===== src/rtl/event_filter_pipe.sv =====
`default_nettype none
// ============================================================================
// Module   : event_filter_pipe
// Brief    : Address-event filter (polarity, ROI, refractory gap) feeding a
//            small output FIFO, with saturating pass/drop statistics.
// Revision : 1.0 - initial release
// ============================================================================
module event_filter_pipe #(
    parameter int XW    = 8,
    parameter int YW    = 8,
    parameter int TW    = 8,
    parameter int DEPTH = 4,
    parameter int CNTW  = 16
) (
    input  logic            clk,
    input  logic            rst_n,
    input  logic            in_valid,
    output logic            in_ready,
    input  logic [XW-1:0]   x,
    input  logic [YW-1:0]   y,
    input  logic [TW-1:0]   t,
    input  logic            p,
    input  logic [1:0]      cfg_pol_mode,
    input  logic            roi_en,
    input  logic [XW-1:0]   roi_x_min,
    input  logic [XW-1:0]   roi_x_max,
    input  logic [YW-1:0]   roi_y_min,
    input  logic [YW-1:0]   roi_y_max,
    input  logic [TW-1:0]   refr,
    input  logic            cnt_clr,
    output logic            out_valid,
    input  logic            out_ready,
    output logic [XW-1:0]   x_out,
    output logic [YW-1:0]   y_out,
    output logic [TW-1:0]   t_out,
    output logic            p_out,
    output logic [CNTW-1:0] pass_cnt,
    output logic [CNTW-1:0] drop_cnt
);

    localparam int            AW      = (DEPTH > 1) ? $clog2(DEPTH) : 1;
    localparam int            EW      = XW + YW + TW + 1;
    localparam logic [AW:0]   DEPTH_C = (AW+1)'(DEPTH);
    localparam logic [CNTW-1:0] CNT_MAX = {CNTW{1'b1}};

    logic [EW-1:0]   mem_q [DEPTH];
    logic [AW-1:0]   wr_ptr_q, wr_ptr_d;
    logic [AW-1:0]   rd_ptr_q, rd_ptr_d;
    logic [AW:0]     count_q, count_d;
    logic [TW-1:0]   t_last_q, t_last_d;
    logic            have_last_q, have_last_d;
    logic [CNTW-1:0] pass_cnt_q, pass_cnt_d;
    logic [CNTW-1:0] drop_cnt_q, drop_cnt_d;

    logic            accept;
    logic            push;
    logic            pop;
    logic            pol_ok;
    logic            roi_ok;
    logic            refr_ok;
    logic            pass_evt;
    logic [TW-1:0]   t_delta;
    logic [EW-1:0]   head;

    // in_ready depends on registered occupancy only, never on out_ready
    assign in_ready  = (count_q < DEPTH_C);
    assign out_valid = (count_q != '0);
    assign accept    = in_valid & in_ready;
    assign pop       = out_valid & out_ready;
    assign head      = mem_q[rd_ptr_q];

    always_comb begin
        pol_ok = 1'b0;
        case (cfg_pol_mode)
            2'b00:   pol_ok = 1'b1;
            2'b01:   pol_ok = p;
            2'b10:   pol_ok = ~p;
            default: pol_ok = 1'b0;
        endcase

        roi_ok = ~roi_en |
                 ((x >= roi_x_min) & (x <= roi_x_max) &
                  (y >= roi_y_min) & (y <= roi_y_max));

        // Modular subtraction absorbs timestamp wrap
        t_delta  = t - t_last_q;
        refr_ok  = (refr == '0) | ~have_last_q | (t_delta >= refr);
        pass_evt = pol_ok & roi_ok & refr_ok;
        push     = accept & pass_evt;

        wr_ptr_d    = wr_ptr_q;
        rd_ptr_d    = rd_ptr_q;
        count_d     = count_q;
        t_last_d    = t_last_q;
        have_last_d = have_last_q;
        pass_cnt_d  = pass_cnt_q;
        drop_cnt_d  = drop_cnt_q;

        if (push) begin
            wr_ptr_d    = wr_ptr_q + AW'(1);
            t_last_d    = t;
            have_last_d = 1'b1;
            if (pass_cnt_q != CNT_MAX) begin
                pass_cnt_d = pass_cnt_q + CNTW'(1);
            end
        end
        if (accept && !pass_evt && (drop_cnt_q != CNT_MAX)) begin
            drop_cnt_d = drop_cnt_q + CNTW'(1);
        end
        if (pop) begin
            rd_ptr_d = rd_ptr_q + AW'(1);
        end
        if (push && !pop) begin
            count_d = count_q + (AW+1)'(1);
        end else if (pop && !push) begin
            count_d = count_q - (AW+1)'(1);
        end

        if (cnt_clr) begin
            pass_cnt_d = '0;
            drop_cnt_d = '0;
        end
    end

    always_ff @(posedge clk or negedge rst_n) begin
        if (!rst_n) begin
            wr_ptr_q    <= '0;
            rd_ptr_q    <= '0;
            count_q     <= '0;
            t_last_q    <= '0;
            have_last_q <= 1'b0;
            pass_cnt_q  <= '0;
            drop_cnt_q  <= '0;
        end else begin
            wr_ptr_q    <= wr_ptr_d;
            rd_ptr_q    <= rd_ptr_d;
            count_q     <= count_d;
            t_last_q    <= t_last_d;
            have_last_q <= have_last_d;
            pass_cnt_q  <= pass_cnt_d;
            drop_cnt_q  <= drop_cnt_d;
        end
    end

    // Storage needs no reset: outputs are masked while the FIFO is empty
    always_ff @(posedge clk) begin
        if (push) begin
            mem_q[wr_ptr_q] <= {x, y, t, p};
        end
    end

    assign x_out    = out_valid ? head[EW-1 -: XW]      : '0;
    assign y_out    = out_valid ? head[TW+YW : TW+1]    : '0;
    assign t_out    = out_valid ? head[TW : 1]          : '0;
    assign p_out    = out_valid ? head[0]               : 1'b0;
    assign pass_cnt = pass_cnt_q;
    assign drop_cnt = drop_cnt_q;

endmodule
`default_nettype wire

===== config.mk =====
export PLATFORM = ihp-sg13g2
export DESIGN_NAME = event_filter_pipe
export DESIGN_NICKNAME = d
export VERILOG_FILES = /design/src/rtl/event_filter_pipe.sv
export SDC_FILE = /design/constraint.sdc
export NUM_CORES = 1
export LEC_CHECK = 0
export BUFFER_PORTS_ARGS = -buffer_cell sg13g2_buf_2
export CORE_ASPECT_RATIO = 1.4
export CORE_MARGIN = 17
export CORE_UTILIZATION = 45
export CTS_BUF_LIST = sg13g2_buf_16
export CTS_CLUSTER_SIZE = 8
export DETAILED_ROUTE_END_ITERATION = 8
export MAX_ROUTING_LAYER = Metal4
export PLACE_DENSITY = 0.63
export SYNTH_ARGS = -nofsm -noshare
export SYNTH_HDL_FRONTEND = slang
export SYNTH_SLANG_ARGS = --single-unit

===== constraint.sdc =====
create_clock -name clk -period 3 [get_ports clk]
set_clock_uncertainty 0.05 [all_clocks]
set_input_delay 0.6 -clock clk [delete_from_list [all_inputs] [get_ports clk]]
set_output_delay 0.6 -clock clk [all_outputs]
set_load 0.02 [all_outputs]

==> After elaboration in Yosys (flattened, before gate mapping) <==
Memories as Yosys holds them, arrays and structs flattened.
Index checks and enable logic that the tools add are counted.
{ "word_totals": {"out_inout_bits": 59, "ram_bits": 100, "reg_bits": 48, "wordCells": 68, "mem_count": 1} }
{ "mem_list": {"columns": ["memory", "depth", "width", "rd", "rd_ports_with_merged_regs", "write_ports", "line", "source"], "rows": [
  ["mem_q", 4, 25, 1, 0, 1, "46", "logic [EW-1:0] mem_q [DEPTH];"]
]} }
{ "op_classes": {"n_mux": 14, "order_cmp": 6, "n_addsub": 7, "n_eq_ne": 4, "n_bitwise": 14, "n_reduce_logical": 15} }
{ "ops": {"columns": ["op", "count"], "rows": [
  ["two-way mux 16 bit", 5],
  ["adder 16 x 1 -> 16 bit, second input constant", 2],
  ["!= test 16 bit, second input constant", 2],
  [">= comparator 8 bit", 3],
  ["two-way mux 8 bit", 3],
  ["less-or-equal comparator 8 bit", 2],
  ["AND 1 bit", 8],
  ["zero test 8 bit", 1],
  ["nonzero test 2 bit", 4],
  ["subtractor 8 bit", 1],
  ["two-way mux 3 bit", 2],
  ["adder 2 x 1 -> 2 bit, second input constant", 2],
  ["logical AND 1 bit", 4],
  ["adder 3 x 1 -> 3 bit, second input constant", 1],
  ["zero test 1 bit", 3],
  ["< comparator 3 bit, second input constant", 1],
  ["two-way mux 1 bit", 3],
  ["NOT 1 bit", 3],
  ["OR 1 bit", 3],
  ["case mux 1 bit (3 select lines)", 1],
  ["nonzero test 3 bit", 1],
  ["subtractor 3 x 1 -> 3 bit, second input constant", 1],
  ["== test 2 x 1 -> 1 bit, second input constant", 1],
  ["== test 2 bit, second input constant", 1],
  ["other kinds (2)", 2]
]} }

==> Longest topological paths before layout <==
Gate-level depths: netlist of run 1.
{ "depth": {"word_depth": 12, "mapped_depth": 14, "mapped_depth_nobuf": 10} }

==> Worst setup path before layout of run 1 <==
No wires, ideal clock.
{ "synth_path": {"kind": "in2reg", "start": "input t[1]", "end": "register drop_cnt_q[3] (netlist: drop_cnt[3])", "t_arrival_ns": 2.120, "required_time_ns": 2.828, "path_slack_ns": 0.708, "cell_stages": 14, "setup_time_ns": 0.122, "cell_sequence": "buf_4 -> nor2b_1 -> o21ai_1 -> a21oi_2 -> xnor2_1 -> a221oi_1 -> o21ai_1 -> o21ai_1 -> a221oi_1 -> buf_2 -> buf_8 -> buf_8 -> nor3_1 -> mux2_1"} }
{ "synth_between": {"elab_chain_cells": 8} }
{ "synth_lines": {"columns": ["item", "line", "source"], "rows": [
  ["start, declared", "21", "input logic [TW-1:0] t,"],
  ["subtractor 8 bit", "86", "t_delta = t - t_last_q;"],
  [">= comparator 8 bit", "87", "refr_ok = (refr == '0) | ~have_last_q | (t_delta >= refr);"],
  ["OR 1 bit", "87", null],
  ["AND 1 bit", "88", "pass_evt = pol_ok & roi_ok & refr_ok;"],
  ["zero test 1 bit", "107", "if (accept && !pass_evt && (drop_cnt_q != CNT_MAX)) begin"],
  ["logical AND 1 bit (2 in a row)", "107", null],
  ["nonzero test 2 bit (no source line)", null, null],
  ["end signal, assigned", "141", "drop_cnt_q <= drop_cnt_d;"],
  ["end, declared", "53", "logic [CNTW-1:0] drop_cnt_q, drop_cnt_d;"]
]} }
No other way between the ends.
A chain may end at the register's enable or synchronous reset.

==> Final worst setup path of run 1 <==
{ "layout_path": {"start": "input t[0]", "end": "register pass_cnt_q[5] (netlist: pass_cnt[5])"} }
{ "layout_between": {"elab_chain_cells": 7} }
{ "layout_lines": {"columns": ["item", "line", "source"], "rows": [
  ["subtractor 8 bit", "86", null],
  [">= comparator 8 bit", "87", null],
  ["OR 1 bit", "87", null],
  ["AND 1 bit", "88", null],
  ["AND 1 bit", "89", "push = accept & pass_evt;"],
  ["nonzero test 2 bit (no source line)", null, null],
  ["AND reduction 2 bit (no source line)", null, null],
  ["end signal, assigned", "140", "pass_cnt_q <= pass_cnt_d;"],
  ["end, declared", "52", "logic [CNTW-1:0] pass_cnt_q, pass_cnt_d;"]
]} }
No other way between the ends.

==> results of run 1 <==
-- layer usage --
layer   vias up  global-route usage, %  share of wire [%]
Metal5        -                      -                  0
Metal4        0                      0                1.0
Metal3       50                   12.7                 45
Metal2     2752                   20.0                 53
Metal1     3316                      -                  -
-- worst max-delay path, stage by stage --
cell and delay, ns:
sg13g2_buf_2 0.09, sg13g2_nor2b_2 0.05, sg13g2_a221oi_1 0.17, sg13g2_a21oi_2 0.11
sg13g2_a22oi_1 0.17, sg13g2_o21ai_1 0.14, sg13g2_and2_1 0.12, sg13g2_xnor2_1 0.09
sg13g2_a221oi_1 0.33, sg13g2_buf_1 0.22, sg13g2_buf_1 0.19, sg13g2_buf_1 0.19
sg13g2_nand4_1 0.15, sg13g2_mux2_1 0.16
-- sequential cells by signal, indices dropped and copies added (netlist names) --
register / count
mem_q: 100
drop_cnt: 16
pass_cnt: 16
t_last_q: 8
count_q: 3
rd_ptr_q: 2
wr_ptr_q: 2
have_last_q: 1
-- area by class of cell --
cell class	count	area, µm²	share of cell area [%]
multi-input cells	510	6830	35.9
tie cells	100	726	3.82
clock inverters	12	65.3	0.343
repair buffers	198	1720	9.04
inverters	38	207	1.09
flip-flops and latches	148	7250	38.1
clock buffers	49	2220	11.7
-- stage by stage --
step	instance area [µm²]	instances	total power [mW]	setup WS, ns	utilization [%]
finish	19000	1055	8.96	0.348	58.3
global route	19000	1055	9.32	0.180	58.3
CTS	19000	1055	9.03	0.351	58.3
detailed placement	16700	994	5.81	0.0493	51.3
global placement	16700	994	5.79	0.105	51.3
floorplan	15800	862	5.34	0.708	-
-- cell families (layout without fill, tap and decap cells) --
kind of cell / after synthesis / in the layout
XOR/XNOR: 14 / 14
other: 1 / 100
AND/OR/NAND/NOR: 256 / 256
flip-flops: 148 / 148
AO/OA/AOI/OAI: 85 / 85
multiplexers: 155 / 155
buffers and inverters: 104 / 297
-- power by group through the flow --
stage	logic (mW)	clock network [mW]	registers [mW]
2_1_floorplan	1.54	0	3.80
3_3_place_gp	1.87	0	3.92
3_5_place_dp	1.88	0	3.92
4_1_cts	1.90	3.22	3.91
5_1_grt	2.04	3.31	3.96
6_report	1.87	3.19	3.90
-- cell usage after synthesis, drive strengths merged (6+ instances only) --
cell,count
a21oi,21
a221oi,13
a22oi,9
and2,11
and3,8
and4,12
buf,66
dfrbpq,148
inv,38
mux2,130
mux4,25
nand2,23
nand2b,22
nand3,26
nand3b,6
nand4,21
nor2,35
nor2b,69
nor3,7
o21ai,38
or3,6
xnor2,13
-- cell usage in the layout, fill, tap and decap left out, types with 23 or more instances in the layout --
| cell type | count |
|---|---|
| sg13g2_mux4_1 | 25 |
| sg13g2_buf_1 | 54 |
| sg13g2_buf_16 | 49 |
| sg13g2_inv_1 | 50 |
| sg13g2_dfrbpq_1 | 148 |
| sg13g2_tiehi | 100 |
| sg13g2_nand3_1 | 26 |
| sg13g2_mux2_1 | 130 |
| sg13g2_nand2_1 | 23 |
| sg13g2_buf_2 | 140 |
| sg13g2_nor2b_1 | 67 |
| sg13g2_nor2_1 | 35 |
| sg13g2_o21ai_1 | 38 |
-- worst paths after layout --
kind                       cells past startpoint                      end  slack, ns               startpoint
setup / recovery                              14  pass_cnt[5]$_DFFE_PN0P_       0.35                     t[0]
hold / removal                                 2  have_last_q$_DFFE_PN0P_       0.24  have_last_q$_DFFE_PN0P_
setup reg to reg                              13  pass_cnt[5]$_DFFE_PN0P_       0.48  t_last_q[0]$_DFFE_PN0P_
hold reg to reg                                2  have_last_q$_DFFE_PN0P_       0.24  have_last_q$_DFFE_PN0P_
max in group asynchronous                      3  rd_ptr_q[0]$_DFFE_PN0P_       1.81                    rst_n
min in group asynchronous                      1  pass_cnt[3]$_DFFE_PN0P_       0.48                    rst_n
==> flow_summary_export.csv, run 1 <==
group,metric,value,unit
run_status,outcome,"complete, but fails checks",
run_status,violations_in_the_final_reports,"max-fanout violations",
global_route,total_overflow_reported_by_the_global_router,0,
run,cap_violations,0,
power_and_ir_drop,p_comb_share,20.9,%
power_and_ir_drop,p_leak,991,nW
sta,post-route-period-util,88.4,%
setup_path,timing.critical_path.from_type,"primary input",
logic_synthesis,synth_simple_gate_area_share,16.1,%
routing,route.detailed.wl_per_inst,26.2,µm
logic_synthesis,synthDominantCellAreaShare,48.1,%
power_and_ir_drop,power_report.internal_total,7.12,mW
routing,drt_drc_violations_left,0,
global_route,grt_first_pass_wirelength,43.6,mm
placed_design,io_buffer_count,131,
die,num_tap_cells,0,
placed_design,hpwlAfterDp,21.0,mm
finish,layout_cell_share_with_drive_strength_beyond_1,19.1,%
global_route,grt_antenna_before_repair,0,
die,floorplan.initialDensity,46.3,%
logic_synthesis,average_cell_area_after_synthesis,19.8,µm²
power_and_ir_drop,sequential_share_of_power,43.5,%
cts,cts-resized-gates,0,
logic_synthesis,ys_seq_area_share,48.1,%
routing,dr.pass1.iters,4,
sta,final_period_minus_worst_setup_slack,2.65,ns
die,core_area,32600,µm²
sta,timing.fmax,377,MHz
power_and_ir_drop,power.net_switching,1.84,mW
global_route,grt_pass1_vias,6623,
logic_synthesis,ys_warn_count,1,
finish,antennaDiodeCount,0,
logic_synthesis,yosys_most_used_dff,"sg13g2_dfrbpq_1",
sta,unrepaired_setup_endpoints_after_global_routing,"no",
power_and_ir_drop,p_per_area,471,nW/µm²
setup_path,critical_path_class,"primary input to register",
routing,antenna_left,0,
cts,numClockSinks,148,
cts,cts_htree_levels,5,
sta,max_slew_margin,65.1,%
cts,post-cts-setup-buffers,0,
logic_synthesis,post_synth_main_area_contributors,"sg13g2_dfrbpq_1 48%, sg13g2_mux2_1 16%, sg13g2_mux4_1 6.3%",
power_and_ir_drop,power_switching_share,20.6,%
die,die-area,47300,µm²
routing,dr_wl_metal3,12.6,mm
sta,timing_hold_violations_final,0,
die,die-width,189,µm
cts,worst_setup_hold_path_clk_slew,0.02,ns
cts,cts_buffers,49,
sta,tns,0,ns
global_route,largest_net_degree_at_the_start_of_global_routing,17,
routing,drt_iter0_markers,229,
sta,slew_viol_final,0,
cts,cts.path.max_buffers,3,
die,die_h,251,µm
cts,cts_tree,"done",
worst_hold_path,worstHoldPathType,"register to register",
routing,num_vias,6118,
logic_synthesis,synth_top_area_cell,"sg13g2_dfrbpq_1",
placed_design,place_congestion,0.672,
logic_synthesis,syn-cell-area,15100,µm²
routing,route.metal4.wl,288,µm
sta,setup_viol,0,
sta,fin_worst_hold_slack,0.241,ns
cts,clock_tree.root_cell,"sg13g2_buf_16",
power_and_ir_drop,maximum_resistive_drop_on_vdd,3.95,mV
finish,nets,1118,
setup_path,worstSetupEndpointType,"register",
logic_synthesis,synth-compound-area-share,5.85,%
setup_path,cp_max_fo,8,
sta,worst_pin_slew,0.874,ns
die,rows,56,
setup_path,timing.critical_path.required,3.11,ns
global_route,globalRouteTotalUtil,11.1,%
logic_synthesis,xor_xnor_share_of_the_synthesized_area,1.35,%
logic_synthesis,yosys_register_bits,148,
routing,routed_wl,27.7,mm
sta,fanout_violations,1,
logic_synthesis,combinational_family_with_the_most_area_after_synthesis,"multiplexers",
cts,clock_latency,0.29,ns
logic_synthesis,synth.area.mux_share,21.9,%
routing,metal2_wirelength,14.8,mm
die,io_pins,132,
logic_synthesis,syn_inst,763,
finish,flow.area_growth_from_synthesis,26.1,%
logic_synthesis,synthDistinctLibCells,34,
cts,cts-hold-fix-buffers,0,
finish,num-fill-cells,1699,
setup_path,critical_path_arrival,2.77,ns
power_and_ir_drop,power.clock.fraction,35.6,%
routing,vias_per_cell,5.80,
Power figures use the tool's default switching activity.
==> inputs of run 2 (changes only) <==
Settings changed: CORE_MARGIN 17 to 20, CORE_UTILIZATION 45 to 40, PLACE_DENSITY 0.63 to 0.57.
==> run 2 against run 1 <==
The flow still finishes with violations (max-fanout violations). Sequential power barely moved. Worst hold slack improved by 0.0087 ns. Worst setup slack gained 0.11 ns. First-iteration DRC count is 23% lower. Via count decreased by 0.13%. Utilization down 7.0 points. Sequential cell count unchanged. Combinational power about the same. Clock power about the same. Highest routed layer unchanged. Global-route usage down 1.2 points. Maximum frequency increased by 4.5%. Routed wire length up 5.2%.
==> flow_summary_export.csv, run 2 (synthesis gave the netlist of run 1 again) <==
group,metric,value,unit
sta,slew_viol_final,0,
setup_path,cp_max_fo,8,
power_and_ir_drop,p_leak,1260,nW
global_route,grt_first_pass_wirelength,45.3,mm
die,floorplan.initialDensity,40.6,%
sta,final_period_minus_worst_setup_slack,2.54,ns
sta,post-route-period-util,84.6,%
die,die-width,204,µm
finish,largest_register_ffs,100,
run_status,outcome,"complete, but fails checks",
routing,dr.pass1.iters,4,
cts,cts-resized-gates,0,
sta,max_slew_margin,73.0,%
routing,drt_drc_violations_left,0,
finish,flow.area_growth_from_synthesis,26.2,%
power_and_ir_drop,maximum_resistive_drop_on_vdd,7.93,mV
sta,tns,0,ns
worst_hold_path,worstHoldPathType,"register to register",
routing,num_vias,6110,
setup_path,critical_path.slowest_cell,"sg13g2_a221oi_1",
cts,cts_tree,"done",
setup_path,worstSetupEndpointType,"register",
finish,commonest_cells_after_routing_fill_and_taps_aside,"148 x sg13g2_dfrbpq_1, 140 x sg13g2_buf_2, 130 x sg13g2_mux2_1, 100 x sg13g2_tiehi, 67 x sg13g2_nor2b_1",
die,rows,60,
setup_path,r2r_cells,13,
run,cap_violations,0,
setup_path,critical_path_arrival,2.62,ns
sta,unrepaired_setup_endpoints_after_global_routing,"no",
setup_path,worstPathCellList,"buf_2 -> buf_1 -> nand2b_1 -> o21ai_1 -> a21oi_2 -> a22oi_1 -> o21ai_1 -> and3_1 -> nor4_1 -> a221oi_1 -> buf_2 -> buf_1 -> buf_1 -> nand3_1 -> a221oi_1",
cts,cts_htree_levels,5,
finish,antennaDiodeCount,0,
sta,timing.fmax,394,MHz
die,num_tap_cells,0,
placed_design,placed_cell_area,16700,µm²
die,io_pins,132,
routing,antenna_left,0,
sta,timing_hold_violations_final,0,
setup_path,reg2reg_start,"t_last_q[0]$_DFFE_PN0P_",
placed_design,place_congestion,0.682,
routing,vias_per_cell,5.78,
cts,cts_buffers,49,
placed_design,io_buffer_count,131,
sta,final.setup.worst_slack,0.462,ns
cts,worst_setup_hold_path_clk_slew,0.02,ns
setup_path,critical_path_class,"primary input to register",
die,die_h,270,µm
finish,regMostFlops,"mem_q",
worst_hold_path,hold_depth,2,
placed_design,pre_cts_ws,0.198,ns
routing,drt_iter0_markers,176,
cts,cts-hold-fix-buffers,0,
finish,num-fill-cells,2088,
worst_hold_path,worstHoldEndpoint,"have_last_q$_DFFE_PN0P_",
global_route,largest_net_degree_at_the_start_of_global_routing,17,
routing,route.metal4.wl,125,µm
setup_path,timing.critical_path.from_type,"primary input",
routing,top_layer_used,"Metal4",
routing,dr_wl_metal3,13.6,mm
die,die-area,55100,µm²
setup_path,timing.reg2reg.setup_slack,0.62,ns
setup_path,cp_common_cell,"sg13g2_buf_1",
global_route,total_overflow_reported_by_the_global_router,0,
global_route,grt_antenna_before_repair,0,
sta,worst_pin_slew,0.676,ns
setup_path,timing.critical_path.slowest_cell_delay,0.29,ns
global_route,grt_pass1_vias,6653,
sta,fanout_violations,1,
setup_path,regToRegEndpoint,"pass_cnt[14]$_DFFE_PN0P_",
run_status,violations_in_the_final_reports,"max-fanout violations",
cts,post-cts-setup-buffers,0,
die,core_area,37100,µm²
routing,route.detailed.wl_per_inst,27.5,µm
worst_hold_path,min-delay-start,"have_last_q$_DFFE_PN0P_",
routing,routed_wl,29.1,mm
setup_path,timing.critical_path.required,3.08,ns
global_route,globalRouteTotalUtil,9.91,%
routing,metal2_wirelength,15.4,mm
sta,setup_viol,0,
cts,cts.path.max_buffers,3,
finish,nets,1121,
power_and_ir_drop,p_per_area,472,nW/µm²
cts,numClockSinks,148,
finish,fin_util,51.3,%
sta,fin_worst_hold_slack,0.250,ns
finish,fin_area,19000,µm²
placed_design,hpwlAfterDp,22.2,mm
cts,clock_tree.root_cell,"sg13g2_buf_16",
finish,most_common_cell_after_layout_fill_and_taps_aside,"sg13g2_dfrbpq_1",
cts,clock_latency,0.29,ns
finish,layout_cell_share_with_drive_strength_beyond_1,19.0,%
==> run 2: cell types whose count changed in the layout (fill, tap and decap cells not counted), sizes merged <==
cell,delta
buf,+3
==> run 2: power breakdown <==
| group | switching, mW | internal [mW] |
|---|---|---|
| Clock | 0.832 | 2.37 |
| Combinational | 0.766 | 1.12 |
| Sequential | 0.276 | 3.62 |
| Total | 1.87 | 7.11 |
==> run 2: routing by layer <==
layer   GRT usage [%]  up-vias
Metal5              -        -
Metal1              -     3334
Metal2           17.4     2749
Metal4              0        0
Metal3           11.8       27
==> run 2: worst max-delay path by stage <==
stage | start | slack [ns] | end
2_1_floorplan | t[1] | 0.71 | drop_cnt[3]$_DFFE_PN0P_
3_3_place_gp | t[3] | 0.25 | drop_cnt[13]$_DFFE_PN0P_
3_5_place_dp | t[3] | 0.20 | pass_cnt[14]$_DFFE_PN0P_
4_1_cts | t[3] | 0.50 | pass_cnt[14]$_DFFE_PN0P_
5_1_grt | t[3] | 0.21 | pass_cnt[14]$_DFFE_PN0P_
6_report | t[3] | 0.46 | pass_cnt[14]$_DFFE_PN0P_
==> run 2: through the flow <==
step / cells / total power [mW]
floorplan: 862 / 5.34
global placement: 997 / 5.81
detailed placement: 997 / 5.83
CTS: 1058 / 9.06
global route: 1058 / 9.35
finish: 1058 / 8.99
==> run 2: critical path: cells and delay by family <==
kind | cells | cell delay [ns]
AOI/OAI and AO/OA | 6 | 0.95
buffers and inverters | 5 | 0.68
and+or+nand+nor | 4 | 0.40
==> run 2: layout make-up <==
type,count,area [µm²],area share [%]
tie cells,100,726,3.81
multi-input cells,510,6830,35.9
clock inverters,12,65.3,0.343
inverters,38,207,1.09
clock buffers,49,2220,11.7
repair buffers,201,1730,9.11
flip-flops and latches,148,7250,38.1
